==> config.mk <==
export PLATFORM = asap7
export DESIGN_NAME = obuf_loop_iter_gen
export DESIGN_NICKNAME = d
export VERILOG_FILES = /design/src/rtl/obuf_loop_iter_gen.sv
export SDC_FILE = /design/constraint.sdc
export NUM_CORES = 1
export LEC_CHECK = 0
export ABC_AREA = 1
export BUFFER_PORTS_ARGS = -buffer_cell BUFx2_ASAP7_75t_R
export CAP_MARGIN = 10
export CELL_PAD_IN_SITES_DETAIL_PLACEMENT = 2
export CELL_PAD_IN_SITES_GLOBAL_PLACEMENT = 2
export CORE_MARGIN = 1
export CORE_UTILIZATION = 40
export CORNER = WC
export CTS_CLUSTER_DIAMETER = 15
export DETAILED_ROUTE_END_ITERATION = 10
export PLACE_DENSITY = 0.74
export SETUP_SLACK_MARGIN = 20.0
export SLEW_MARGIN = 20
export SYNTH_ARGS = -nofsm -noshare
export SYNTH_HDL_FRONTEND = slang
export SYNTH_SLANG_ARGS = --single-unit
==> constraint.sdc <==
# times in ps, capacitances in fF
create_clock -name clk -period 3050 [get_ports clk]
set_input_delay 152.5 -clock clk [delete_from_list [all_inputs] [get_ports clk]]
set_output_delay 152.5 -clock clk [all_outputs]
set_load 2 [all_outputs]
==> src/rtl/obuf_loop_iter_gen.sv <==
// Compute-side loop-nest sequencer. Trip counts are loaded through a per-instruction config stream.
// The nest advances one innermost iteration per un-stalled cycle and emits registered loop-exit events.
module obuf_loop_iter_gen #(
  parameter int NUM_LOOPS   = 8,
  parameter int LOOP_ID_W   = 5,
  parameter int LOOP_ITER_W = 16
) (
  input  logic                   clk,
  input  logic                   reset,
  input  logic                   done,
  input  logic                   cfg_loop_iter_v,
  input  logic [LOOP_ITER_W-1:0] cfg_loop_iter,
  input  logic                   start,
  input  logic                   stall,
  output logic                   step_v,
  output logic                   com_loop_exit,
  output logic [LOOP_ID_W-1:0]   com_loop_index,
  output logic                   compute_done,
  output logic                   busy,
  output logic                   cfg_err
);

  localparam int CNT_W = $clog2(NUM_LOOPS + 1);

  typedef enum logic [1:0] {IDLE, RUN, FINISH} state_t;

  state_t                 state, state_nxt;
  logic [CNT_W-1:0]       num_loops, eff_loops;
  logic [LOOP_ITER_W-1:0] limit [NUM_LOOPS];
  logic [LOOP_ITER_W-1:0] ctr   [NUM_LOOPS];
  logic [NUM_LOOPS-1:0]   active, wrap, carry;
  logic [LOOP_ID_W-1:0]   top_wrap;
  logic                   cfg_ok, cfg_bad, start_ok, do_step, last_step, compute_done_nxt;

  assign busy      = (state != IDLE);
  assign cfg_ok    = cfg_loop_iter_v && !done && (state == IDLE) && (num_loops < CNT_W'(NUM_LOOPS));
  assign cfg_bad   = cfg_loop_iter_v && !done && !cfg_ok;
  assign eff_loops = num_loops + CNT_W'(cfg_ok);
  assign start_ok  = start && !done && (state == IDLE);
  assign do_step   = (state == RUN) && !stall && !done;

  // Wrap chain: a loop wraps only when it and every loop inside it sit at their limits.
  always_comb begin
    active    = '0;
    wrap      = '0;
    carry     = '0;
    top_wrap  = '0;
    last_step = 1'b0;
    for (int i = 0; i < NUM_LOOPS; i++) begin
      active[i] = (CNT_W'(i) < num_loops);
      carry[i]  = (i == 0) ? 1'b1 : wrap[(i == 0) ? 0 : i - 1];
      wrap[i]   = active[i] && carry[i] && (ctr[i] == limit[i]);
      if (wrap[i]) top_wrap = LOOP_ID_W'(i);
      if (CNT_W'(i + 1) == num_loops) last_step = wrap[i];
    end
  end

  always_comb begin
    state_nxt        = state;
    compute_done_nxt = 1'b0;
    case (state)
      IDLE: begin
        if (start_ok) begin
          if (eff_loops == '0) begin
            state_nxt        = FINISH;
            compute_done_nxt = 1'b1;
          end else begin
            state_nxt = RUN;
          end
        end
      end
      RUN:    if (do_step && last_step) state_nxt = FINISH;
      // step_v is only high here when the last step of a real nest just retired
      FINISH: begin
        state_nxt        = IDLE;
        compute_done_nxt = step_v;
      end
      default: state_nxt = IDLE;
    endcase
    if (done) begin
      state_nxt        = IDLE;
      compute_done_nxt = 1'b0;
    end
  end

  always_ff @(posedge clk or posedge reset) begin
    if (reset) state <= IDLE;
    else       state <= state_nxt;
  end

  always_ff @(posedge clk or posedge reset) begin
    if (reset) begin
      num_loops <= '0;
      cfg_err   <= 1'b0;
      for (int i = 0; i < NUM_LOOPS; i++) limit[i] <= '0;
    end else if (done) begin
      num_loops <= '0;
      cfg_err   <= 1'b0;
    end else begin
      if (cfg_ok) begin
        num_loops <= num_loops + CNT_W'(1);
        for (int i = 0; i < NUM_LOOPS; i++)
          if (CNT_W'(i) == num_loops) limit[i] <= cfg_loop_iter;
      end
      if (cfg_bad) cfg_err <= 1'b1;
    end
  end

  always_ff @(posedge clk or posedge reset) begin
    if (reset) begin
      for (int i = 0; i < NUM_LOOPS; i++) ctr[i] <= '0;
    end else if (start_ok) begin
      for (int i = 0; i < NUM_LOOPS; i++) ctr[i] <= '0;
    end else if (do_step) begin
      for (int i = 0; i < NUM_LOOPS; i++) begin
        if (wrap[i])                    ctr[i] <= '0;
        else if (active[i] && carry[i]) ctr[i] <= ctr[i] + LOOP_ITER_W'(1);
      end
    end
  end

  always_ff @(posedge clk or posedge reset) begin
    if (reset) begin
      step_v         <= 1'b0;
      com_loop_exit  <= 1'b0;
      com_loop_index <= '0;
      compute_done   <= 1'b0;
    end else begin
      step_v        <= do_step;
      com_loop_exit <= do_step && wrap[0];
      compute_done  <= compute_done_nxt;
      if (do_step && wrap[0]) com_loop_index <= top_wrap;
    end
  end

endmodule

Word-level counts from Yosys, hierarchy flattened:

Cells that the tools add are included.

* output and inout port bits: 10
* flip-flop bits (word level): 271
* word-level logic and storage cells: 169

* magnitude comparators: 9
* mux-type cells: 46
* bitwise logic cells: 1
* add/sub/neg operators: 10
* equality and inequality tests: 20
* reduce and logical (&&, ||, !) cells: 60

Operator list (number)
* 2-to-1 mux 128 bit: 2
* 2-to-1 mux 16 bit: 16
* adder 16 x 1 -> 16 bit (second input constant): 8
* equality test 16 bit: 8
* 2-to-1 mux 5 bit: 6
* logical AND 1 bit: 25
* AND reduction 3 bit: 8
* nonzero test 3 bit: 8
* AND reduction 2 bit: 9
* equality test 3 x 4 -> 1 bit (first input constant): 4
* < comparator 3 x 4 -> 1 bit (first input constant): 4
* 2-to-1 mux 1 bit: 14
* equality test 2 x 4 -> 1 bit (first input constant): 2
* zero test 4 bit: 2
* < comparator 1 x 4 -> 1 bit (first input constant): 2
* < comparator 2 x 4 -> 1 bit (first input constant): 2
* 2-to-1 mux 2 bit: 4
* 2-to-1 mux 4 bit: 2
* nonzero test 2 bit: 4
* adder 4 x 1 -> 4 bit: 1
* adder 4 x 1 -> 4 bit (second input constant): 1
* equality test 1 x 4 -> 1 bit (first input constant): 1
* equality test 4 bit (first input constant): 1
* < comparator 4 bit (second input constant): 1
* 9 further kinds: 11

Logic depth before layout (Yosys ltp):

Gate-level depths: netlist (run 1).

* depth in word-level cells: 21
* gate-level depth with buffers: 15

Worst setup path before layout (run 1):

No wires, ideal clock.

* path type: register -> register
* start point: reg num_loops[3]
* end point: reg ctr[0] (netlist name)
* cell stages (with the launch flop): 12
* setup time: 37.0 ps
* data arrival time: 552.3 ps
* path buffers: 2
* period minus slack after synthesis: 589.3 ps
* path slack: 2460.7 ps
* cell sequence: DFFASRHQNx1 > NAND2x2 > INVx2 > AO21x1 > OR5x1 > OR3x1 > NOR2x2 > NAND2x2 > AO21x1 > BUFx3 > BUFx6f > OAI21x1

* word-level cells in the longest chain between the ends: 19
* elaborated cells on any way between the ends: 28
* classes of those cells: order compare (8); mux (3); reduce/logical (17)

RTL lines
* start, declared: RTL line 28 `logic [CNT_W-1:0] num_loops, eff_loops;`
* start signal, assigned: RTL line 101 `num_loops <= num_loops + CNT_W'(1);`
* < comparator 1 x 4 -> 1 bit: RTL line 50 `active[i] = (CNT_W'(i) < num_loops);`
* logical AND 1 bit (13 in series): RTL line 52 `wrap[i] = active[i] && carry[i] && (ctr[i] == limit[i]);`
* logical AND 1 bit (*): RTL line 52, 117
* logical AND 1 bit: RTL line 52
* 2-to-1 mux 16 bit: RTL line 116 `if (wrap[i]) ctr[i] <= '0;`
* 2-to-1 mux 128 bit: RTL line 114 `end else if (do_step) begin`
* 2-to-1 mux 128 bit: RTL line 112 `end else if (start_ok) begin`
* end signal, assigned by index: RTL line 117 `else if (active[i] && carry[i]) ctr[i] <= ctr[i] + LOOP_ITER_W'(1);`
* end, declared: RTL line 30 `logic [LOOP_ITER_W-1:0] ctr [NUM_LOOPS];`

Every way passes the cells marked *; elsewhere a longest branch is shown, timed or not. The select of a mux whose other input is x is not followed.
A chain may end at the register's enable or synchronous reset.

Worst setup path in the final report (run 1):

* start point: reg num_loops[3]
* end point: reg ctr[16] (netlist name)

* word-level cells in the longest chain between the ends: 17
* elaborated cells on any way between the ends: 25
* classes of those cells: order compare (7); mux (3); reduce/logical (15)

RTL lines (RTL line)
* < comparator 1 x 4 -> 1 bit: 50
* logical AND 1 bit (11 in series): 52
* logical AND 1 bit (*): 52, 117
* logical AND 1 bit: 52
* 2-to-1 mux 16 bit: 116
* 2-to-1 mux 128 bit: 114
* 2-to-1 mux 128 bit: 112

Marked as above.

==> flow_metrics.py, run 1 <==
metrics = {
    "worst_setup_path": {
        "cp_data_required_time_ps": 3142,
        "cp_top_family": "simple AND/OR/NAND/NOR gates",
        "critPathArrivalTime_ps": 895,
        "path_common_cell": "NOR2x2",
        "criticalPathCategory": "reg -> reg",
        "critPathBufInv": 1,
        "worstPathCellList": "NAND2x2 > NOR2x1 > NOR3x1 > NAND3x2 > NOR3x2 > NAND3x2 > NOR2x2 > NOR2x2 > NOR2x2 > INVx4 > NOR2x1 > AOI21x1",
        "critPathSlowestCell": "DFFASRHQNx1",
        "start_kind": "flop",
        "critical_path.endpoint_type": "flop",
        "path_max_fanout": 16,
        "critPathMaxStageDelay_ps": 137,
    },
    "logic_synthesis": {
        "yosysTopAreaCell": "DFFASRHQNx1",
        "synth_cells": 1656,
        "yosysWarnings": 1,
        "ys_seq_elements": 269,
        "syn_area_per_cell_um2": 0.146,
        "synth_area_leaders": "DFFASRHQNx1 (42%), XOR2x2 (8.5%), NOR2x1 (7.7%), NAND2x1 (6.5%), AO21x1 (4.7%)",
        "synth_flop_cell": "DFFASRHQNx1",
        "synth_cell_types": 40,
        "syn_area_um2": 241,
        "yosysTopAreaCellShare": 0.423,
        "async_flop_share": 1.00,
        "ys_seq_area_frac": 0.423,
    },
    "clock_tree": {
        "cts.clk_slew.worst_paths_ps": 21,
        "clkLatencyLatePin_ps": 128,
        "numClockSinks": 269,
        "cts_setup_buffers": 0,
        "cts_buffers": 18,
        "htree_num_levels": 1,
        "cts_buffer_depth": 3,
        "cts_resized": 0,
        "cts-root-buf": "BUFx8",
        "cts_tree": "built",
        "hold_buffers": 0,
    },
    "layout": {
        "mostFrequentLayoutCells": "DFFASRHQNx1 (269), TIEHIx1 (269), NOR2x1 (211)",
        "diodes": 0,
        "final_util": 0.438,
        "instances_no_fill": 2089,
        "syn_to_final_growth_pct": 8.10,
        "layout-drive-gt1-share": 0.220,
        "final_nets": 1924,
    },
    "die": {
        "rows": 90,
        "start_util": 0.405,
        "io_pins": 32,
        "die_height_um": 26.6,
        "core_area_um2": 596,
        "dieArea_um2": 705,
        "die_x_um": 26.6,
    },
    "placed_design": {
        "dp_slack_ps": 2249,
        "place.port_buffers": 29,
        "hpwl_um": 3650,
        "gp_congestion": 0.551,
        "dpl.cell_count": 2062,
    },
    "timing": {
        "period_needed_ps": 803,
        "setup_tns_ps": 0,
        "rsz0062_at_grt": "false",
        "fin_crit_sh": 0.263,
        "max_freq_ghz": 1.25,
        "finalSetupViolations": 0,
        "clock_skew_ps": 13.2,
        "report.final.slew_viol_count": 0,
        "setup_ws_ps": 2247,
        "finalHoldViolations": 0,
        "worst_pin_slew_ps": 240,
        "relSlewSlack": 0.251,
    },
    "route": {
        "drt_iter0_drc": 288,
        "post-route-drc-count": 0,
        "via_count": 14900,
        "wl_um": 5280,
        "m2_length_um": 2170,
        "drtAntennaViolNets": 0,
        "wl_m3_um": 2790,
        "drtPass1Iterations": 3,
        "routed-wl-m4_um": 249,
        "routedWlPerCell_um": 2.53,
        "via_per_inst": 7.12,
    },
    "power_and_ir_drop": {
        "ir_worst_vdd_mv": 0.330,
        "leakagePower_nw": 2670,
        "powerDensity_mw_per_mm2": 884,
    },
    "job": {
        "drv_cap": 0,
    },
    "global_routing": {
        "grt_pass1_wl_um": 8090,
        "grtUsageTotal": 0.0905,
        "grt_max_degree": 73,
        "gr-total-overflow": 0,
        "first_global_vias": 14500,
    },
    "min_path": {
        "min_path_type": "in -> async",
    },
    "status": {
        "outcome": "finished, final reports clean",
    },
}
[logic make-up (layout without fill, tap and decap cells)]
| logic type | Yosys count | after routing | synth area share |
|---|---|---|---|
| xor gates and xnor gates | 203 | 203 | 0.136 |
| other | 2 | 271 | 0.000363 |
| buffers and inverters | 240 | 224 | 0.0587 |
| AOI/OAI and AO/OA | 347 | 347 | 0.149 |
| DFF | 269 | 269 | 0.423 |
| and+or+nand+nor | 595 | 595 | 0.233 |
[metal layers]
| metal | vias to the layer above | global-route usage | part of all wire |
|---|---|---|---|
| M7 | - | 0 | 0 |
| M6 | 0 | 0 | 0 |
| M5 | 0 | 0.0106 | 0.013 |
| M4 | 52 | 0.00948 | 0.047 |
| M3 | 414 | 0.200 | 0.53 |
| M2 | 8950 | 0.216 | 0.41 |
| M1 | 5462 | - | - |
[power by group]
part | total, mW | internal (mW) | leakage [nW] | switching, mW
combinational | 0.0696 | 0.0373 | 1880 | 0.0304
clock | 0.0639 | 0.0348 | 140 | 0.0290
sequential | 0.0971 | 0.0811 | 652 | 0.0153
total | 0.231 | 0.153 | 2670 | 0.0746
[per-stage QoR]
stage,cell area [um^2],hold slack [ps],power [mW]
after detailed placement,254,94.5,0.168
after CTS,261,71.0,0.232
final,261,73.6,0.231
after global placement,254,92.0,0.167
after floorplan,253,79.7,0.162
after global routing,261,68.7,0.239
[synth_stat cells (19+ instances only)]
master	count
XOR2x1	19
DFFASRHQNx1	269
XOR2x2	128
BUFx2	64
INVx1	150
AO21x1	131
AND2x2	53
NOR2x1	211
OR3x1	31
AO32x1	21
OAI21x1	91
XNOR2x2	54
OA21x2	70
AND3x1	49
NAND2x1	180
[flip-flops by register name, summed over array words and instances, names as in the netlist]
signal,count
com_loop_index,3
cfg_err,1
com_loop_exit,1
ctr,128
step_v,1
limit,128
compute_done,1
num_loops,4
state,2
[final cells by class]
cell class | count | area [um^2]
Tap cell | 180 | 5.25
Clock buffer | 26 | 6.53
Inverter | 158 | 7.10
Fill cell | 3541 | 335
Multi-Input combinational cell | 1145 | 125
Sequential cell | 269 | 102
Clock inverter | 1 | 0.0729
Tie cell | 271 | 11.9
Timing Repair Buffer | 39 | 3.00
[worst paths after layout]
check                                    startpoint                        to  slack [ps]  depth (start not counted)
min                                           reset     limit[91]$_DFFE_PP0P_          74                          2
max reg2reg                num_loops[3]$_DFFE_PP0P_       ctr[16]$_DFFE_PP0P_        2247                         12
min in group clk                               done  num_loops[2]$_DFFE_PP0P_          75                          3
max in group asynchronous                     reset       ctr[28]$_DFFE_PP0P_        2621                          4
max                        num_loops[3]$_DFFE_PP0P_       ctr[16]$_DFFE_PP0P_        2247                         12
min reg2reg                     ctr[18]$_DFFE_PP0P_       ctr[18]$_DFFE_PP0P_          95                          1
No activity file was read; power rests on OpenSTA's default activity.
==> run 2: changes to the inputs <==
- clock period: 3050 -> 820 ps (I/O delays scaled with it)
==> run 2 against run 1 <==
Sequential power grew to 3.7 times the previous value. Clock power grew to 4.0 times the previous value. Core utilization is 0.81 points higher. Combinational power grew to 3.7 times the previous value. Sequential share of layout area is 0.71 points lower. Global-route usage is 0.11 points higher. Maximum frequency is 16% higher. First-iteration DRC count is 2.8% lower. Die area stayed put.
==> flow_metrics.py, run 2 (same netlist as run 1, synthesis figures left out) <==
metrics = {
    "status": {
        "outcome": "finished, final reports clean",
    },
    "power_and_ir_drop": {
        "leakagePower_nw": 2770,
        "powerDensity_mw_per_mm2": 3280,
        "switching_power_mw": 0.282,
        "switching_share": 0.324,
        "ir_worst_vdd_mv": 1.24,
        "clockPowerShare": 0.291,
        "pwr-share-comb": 0.298,
        "seq_power_share": 0.411,
        "p_total_mw": 0.872,
        "internal_power_mw": 0.587,
    },
    "worst_setup_path": {
        "cp_data_required_time_ps": 905,
        "critPathSlowestCell": "DFFASRHQNx1",
        "crit_path_end": "ctr[20]$_DFFE_PP0P_",
        "worstPathCellList": "NAND2x2 > NOR2x1 > NOR3x1 > NAND3x2 > NOR3x2 > NAND3x2 > NOR2x2 > NAND2x2 > AND2x4 > NAND2x2 > OAI21x1",
        "path_max_fanout": 38,
        "critPathMaxStageDelay_ps": 132,
        "r2r_setup_slack_ps": 125,
        "critPathArrivalTime_ps": 779,
        "rr_worst_depth": 11,
        "critical_path.endpoint_type": "flop",
        "cp-startpoint": "num_loops[3]$_DFFE_PP0P_",
        "rr_endpoint": "ctr[20]$_DFFE_PP0P_",
        "start_kind": "flop",
        "rr_startpoint": "num_loops[3]$_DFFE_PP0P_",
        "criticalPathCategory": "reg -> reg",
        "path_common_cell": "NAND2x2",
    },
    "clock_tree": {
        "cts_buffer_depth": 3,
        "clkLatencyLatePin_ps": 129,
        "numClockSinks": 269,
        "cts_resized": 0,
        "htree_num_levels": 1,
        "cts_buffers": 18,
        "cts_tree": "built",
        "cts.clk_slew.worst_paths_ps": 25,
        "cts-root-buf": "BUFx8",
    },
    "layout": {
        "nFillCells": 3619,
        "final_util": 0.446,
        "top_regs": "ctr (128), limit (128), num_loops (4)",
        "layout-drive-gt1-share": 0.237,
        "diodes": 0,
        "mostFrequentLayoutCells": "DFFASRHQNx1 (269), TIEHIx1 (269), NOR2x1 (211)",
        "syn_to_final_growth_pct": 10.1,
        "final_nets": 1962,
    },
    "placed_design": {
        "hpwl_um": 3730,
        "gp_congestion": 0.548,
        "dp_slack_ps": 130,
        "place.port_buffers": 29,
    },
    "route": {
        "via_per_inst": 7.05,
        "wl_um": 5330,
        "drtAntennaViolNets": 0,
        "drt_iter0_drc": 280,
        "via_count": 15000,
        "post-route-drc-count": 0,
        "drtPass1Iterations": 4,
        "routedWlPerCell_um": 2.50,
    },
    "die": {
        "io_pins": 32,
        "dieArea_um2": 705,
        "core_area_um2": 596,
        "rows": 90,
        "start_util": 0.405,
        "die_height_um": 26.6,
        "die_x_um": 26.6,
    },
    "global_routing": {
        "grt_pass1_wl_um": 8200,
        "first_global_vias": 14700,
        "grtUsageTotal": 0.0916,
        "grt_max_degree": 94,
        "gr-total-overflow": 0,
    },
    "timing": {
        "clock_skew_ps": 15.0,
        "worst_pin_slew_ps": 247,
        "rsz0062_at_grt": "false",
        "finalSetupViolations": 0,
        "fin_crit_sh": 0.847,
        "relSlewSlack": 0.227,
        "setup_ws_ps": 125,
        "report.final.slew_viol_count": 0,
        "period_needed_ps": 695,
        "setup_tns_ps": 0,
        "finalHoldViolations": 0,
        "max_freq_ghz": 1.44,
    },
    "min_path": {
        "min_path_type": "in -> reg",
        "worstHoldPathCells": 3,
    },
    "job": {
        "drv_cap": 0,
    },
}
[run 2: power groups by stage]
| stage | logic, mW | registers [mW] | clock network, mW |
|---|---|---|---|
| after floorplan | 0.236 | 0.357 | 0 |
| after global placement | 0.251 | 0.363 | 0 |
| after detailed placement | 0.256 | 0.365 | 0 |
| after CTS | 0.259 | 0.360 | 0.258 |
| after global routing | 0.274 | 0.363 | 0.267 |
| final | 0.260 | 0.359 | 0.254 |
[run 2: routing by layer]
| metal | GRT usage | up-vias | wire length, um | part of all wire |
|---|---|---|---|---|
| M7 | 0 | - | 0 | 0 |
| M1 | - | 5547 | - | - |
| M5 | 0.0112 | 0 | 83 | 0.016 |
| M4 | 0.0109 | 55 | 247 | 0.046 |
| M6 | 0 | 0 | 0 | 0 |
| M3 | 0.207 | 451 | 2850 | 0.54 |
| M2 | 0.212 | 8970 | 2140 | 0.40 |
[run 2: worst max-delay path, delay by kind of cell, from the launching register on]
kind,cells,cell delay (ps)
AND/OR/NAND/NOR,10,484
AO/OA/AOI/OAI,1,27
flip-flops,1,132
[run 2: worst min path at each step]
| stage | start | end | slack [ps] |
|---|---|---|---|
| final | cfg_loop_iter[0] | limit[80]$_DFFE_PP0P_ | 2 |
| after global routing | cfg_loop_iter[0] | limit[80]$_DFFE_PP0P_ | 0.2 |
| after CTS | reset | limit[74]$_DFFE_PP0P_ | 0.2 |
| after detailed placement | reset | limit[74]$_DFFE_PP0P_ | 87 |
| after global placement | reset | limit[74]$_DFFE_PP0P_ | 86 |
| after floorplan | cfg_loop_iter[13] | limit[109]$_DFFE_PP0P_ | 52 |
[run 2: through the flow]
step           std cells  hold slack [ps]  instance area, um^2
2_1_floorplan       1925             51.6                  253
3_3_place_gp        2063             86.4                  254
3_5_place_dp        2065             87.4                  255
4_1_cts             2123            0.205                  264
5_1_grt             2131            0.200                  266
6_report            2131             2.36                  266
[run 2: layout make-up]
type	instances	area [um^2]	share of cell area
repair buffers	77	7.07	0.0266
clock inverters	1	0.0729	0.000274
multi-input cells	1145	125	0.471
flip-flops and latches	269	102	0.384
well taps	180	5.25	0.0198
clock buffers	30	7.26	0.0273
tie cells	271	11.9	0.0446
inverters	158	7.13	0.0268
[run 2: timing repair]
item | in CTS | in global routing
hold endpoints to repair | 196 | 4
hold buffers | 27 | 2
setup buffers | 0 | 0
==> run 3: changes to the inputs <==
- clock period: 820 -> 670 ps (I/O delays scaled with it)
==> run 3 against run 2 <==
Clock-buffer cell count is 2 lower. Core utilization up 0.88 points. Via count rose by 3.7%. Combinational power is 32% higher. Clock power is 24% higher. Register-to-register slack got worse by 84 ps. Global-route usage grew 0.27 points. Largest power group unchanged. Cell count rose by 3.1%.
==> flow_metrics.py, run 3 (same netlist as run 1, synthesis figures left out) <==
metrics = {
    "worst_setup_path": {
        "rr_worst_depth": 12,
        "path_max_fanout": 13,
        "crit_path_end": "ctr[78]$_DFFE_PP0P_",
        "critPathArrivalTime_ps": 718,
        "rr_startpoint": "ctr[113]$_DFFE_PP0P_",
        "cp-startpoint": "ctr[113]$_DFFE_PP0P_",
        "start_kind": "flop",
        "cp_data_required_time_ps": 759,
        "r2r_setup_slack_ps": 41,
        "rr_endpoint": "ctr[78]$_DFFE_PP0P_",
        "criticalPathCategory": "reg -> reg",
        "critical_path.endpoint_type": "flop",
    },
    "layout": {
        "top_regs": "ctr (128), limit (128), num_loops (4)",
        "final_nets": 2030,
        "layout-drive-gt1-share": 0.265,
        "multi_input_area_um2": 125,
        "syn_to_final_growth_pct": 12.3,
        "nFillCells": 3636,
        "seqCellArea_um2": 102,
        "mostFrequentLayoutCells": "DFFASRHQNx1 (269), TIEHIx1 (269), NOR2x1 (209)",
        "diodes": 0,
    },
    "route": {
        "drt_iter0_drc": 353,
        "post-route-drc-count": 0,
        "routed-wl-m4_um": 306,
        "via_per_inst": 7.09,
        "via_count": 15600,
        "drtAntennaViolNets": 0,
        "wl_um": 5520,
        "m2_length_um": 2200,
        "routedWlPerCell_um": 2.51,
        "drtPass1Iterations": 4,
        "wl_m3_um": 2940,
    },
    "die": {
        "dieArea_um2": 705,
        "rows": 90,
        "io_pins": 32,
        "core_area_um2": 596,
        "die_x_um": 26.6,
        "die_height_um": 26.6,
        "start_util": 0.405,
    },
    "timing": {
        "relSlewSlack": 0.258,
        "finalSetupViolations": 0,
        "max_freq_ghz": 1.59,
        "worst_pin_slew_ps": 237,
        "fin_crit_sh": 0.939,
        "setup_tns_ps": 0,
        "period_needed_ps": 629,
        "clock_skew_ps": 11.8,
        "rsz0062_at_grt": "false",
        "holdWs_ps": 5.18,
        "finalHoldViolations": 0,
        "report.final.slew_viol_count": 0,
        "setup_ws_ps": 40.7,
    },
    "power_and_ir_drop": {
        "ir_worst_vdd_mv": 1.56,
        "powerDensity_mw_per_mm2": 4000,
        "leakagePower_nw": 2870,
        "p_total_mw": 1.08,
    },
    "clock_tree": {
        "cts_tree": "built",
        "clkLatencyLatePin_ps": 127,
        "numClockSinks": 269,
        "cts-root-buf": "BUFx8",
        "cts.clk_slew.worst_paths_ps": 23,
        "htree_num_levels": 1,
        "cts_buffers": 18,
        "cts_buffer_depth": 3,
    },
    "global_routing": {
        "grt_pass1_wl_um": 8440,
        "gr-total-overflow": 0,
        "grtUsageTotal": 0.0943,
        "grt_max_degree": 71,
        "first_global_vias": 15100,
    },
    "min_path": {
        "min_path_type": "in -> reg",
        "worstHoldPathCells": 4,
        "hold_path.startpoint": "done",
    },
    "placed_design": {
        "hpwl_um": 3840,
        "dp_slack_ps": 10.5,
        "place.port_buffers": 29,
        "gp_congestion": 0.572,
    },
    "status": {
        "outcome": "finished, final reports clean",
    },
    "job": {
        "drv_cap": 0,
    },
}
-- run 3: changes by cell type in the layout (fill, tap and decap cells not counted), moves of 2 or more --
| cell | before | now |
|---|---|---|
| INVx2 | 7 | 9 |
| INVx1 | 149 | 147 |
| BUFx12 | 0 | 2 |
| NOR2x1 | 211 | 209 |
| BUFx6f | 3 | 9 |
| BUFx16f | 18 | 16 |
| NOR2x2 | 9 | 11 |
| BUFx3 | 0 | 13 |
| BUFx2 | 69 | 119 |
| BUFx10 | 8 | 4 |
-- run 3: power by group --
| part | internal (mW) | switching (mW) |
|---|---|---|
| logic | 0.185 | 0.155 |
| clock network | 0.177 | 0.136 |
| registers | 0.369 | 0.0596 |
| total | 0.731 | 0.351 |
-- run 3: per-stage QoR --
| step | instance area, um^2 | std cells | utilization |
|---|---|---|---|
| final | 271 | 2198 | 0.455 |
| after global routing | 271 | 2198 | 0.455 |
| after CTS | 268 | 2167 | 0.450 |
| after detailed placement | 258 | 2103 | 0.433 |
| after global placement | 258 | 2103 | 0.433 |
| after floorplan | 253 | 1925 | - |
-- run 3: how the worst min path moves through the flow --
stage	endpoint	slack [ps]
detailed placement	limit[77]$_DFFE_PP0P_	78
floorplan	limit[109]$_DFFE_PP0P_	44
finish	num_loops[1]$_DFFE_PP0P_	5
global placement	limit[77]$_DFFE_PP0P_	78
global route	limit[1]$_DFFE_PP0P_	2
CTS	limit[73]$_DFFE_PP0P_	0.2
-- run 3: worst max-delay path, stage by stage (launching register included) --
cell and delay, ps:
DFFASRHQNx1 95, BUFx2 46, XNOR2x2 57, NAND2x1 22, NOR2x1 19, NAND2x1 41, NOR3x1 45, NAND3x2 44
OR3x1 56, AND2x2 71, NOR2x1 29, XOR2x2 45, NOR2x1 15
-- run 3: metal layers --
metal	part of all wire	track usage	up-vias
M1	-	-	5682
M2	0.40	0.221	9329
M3	0.53	0.211	511
M4	0.055	0.0111	57
M5	0.014	0.0120	0
M6	0	0	0
M7	0	0.000238	-
-- run 3: area by class of cell --
class | count | area share
clock buffer | 28 | 0.0267
clock inverter | 2 | 0.000646
inverter | 158 | 0.0268
multi-input combinational | 1145 | 0.462
sequential | 269 | 0.376
tap | 180 | 0.0194
tie | 271 | 0.0438
timing repair buffer | 145 | 0.0440
-- run 3: repair_timing --
action	in CTS	in global routing
pin swaps	0	3
endpoints found under the hold margin	203	2
setup endpoints to repair	18	40
hold buffers	29	2
setup buffers	5	27
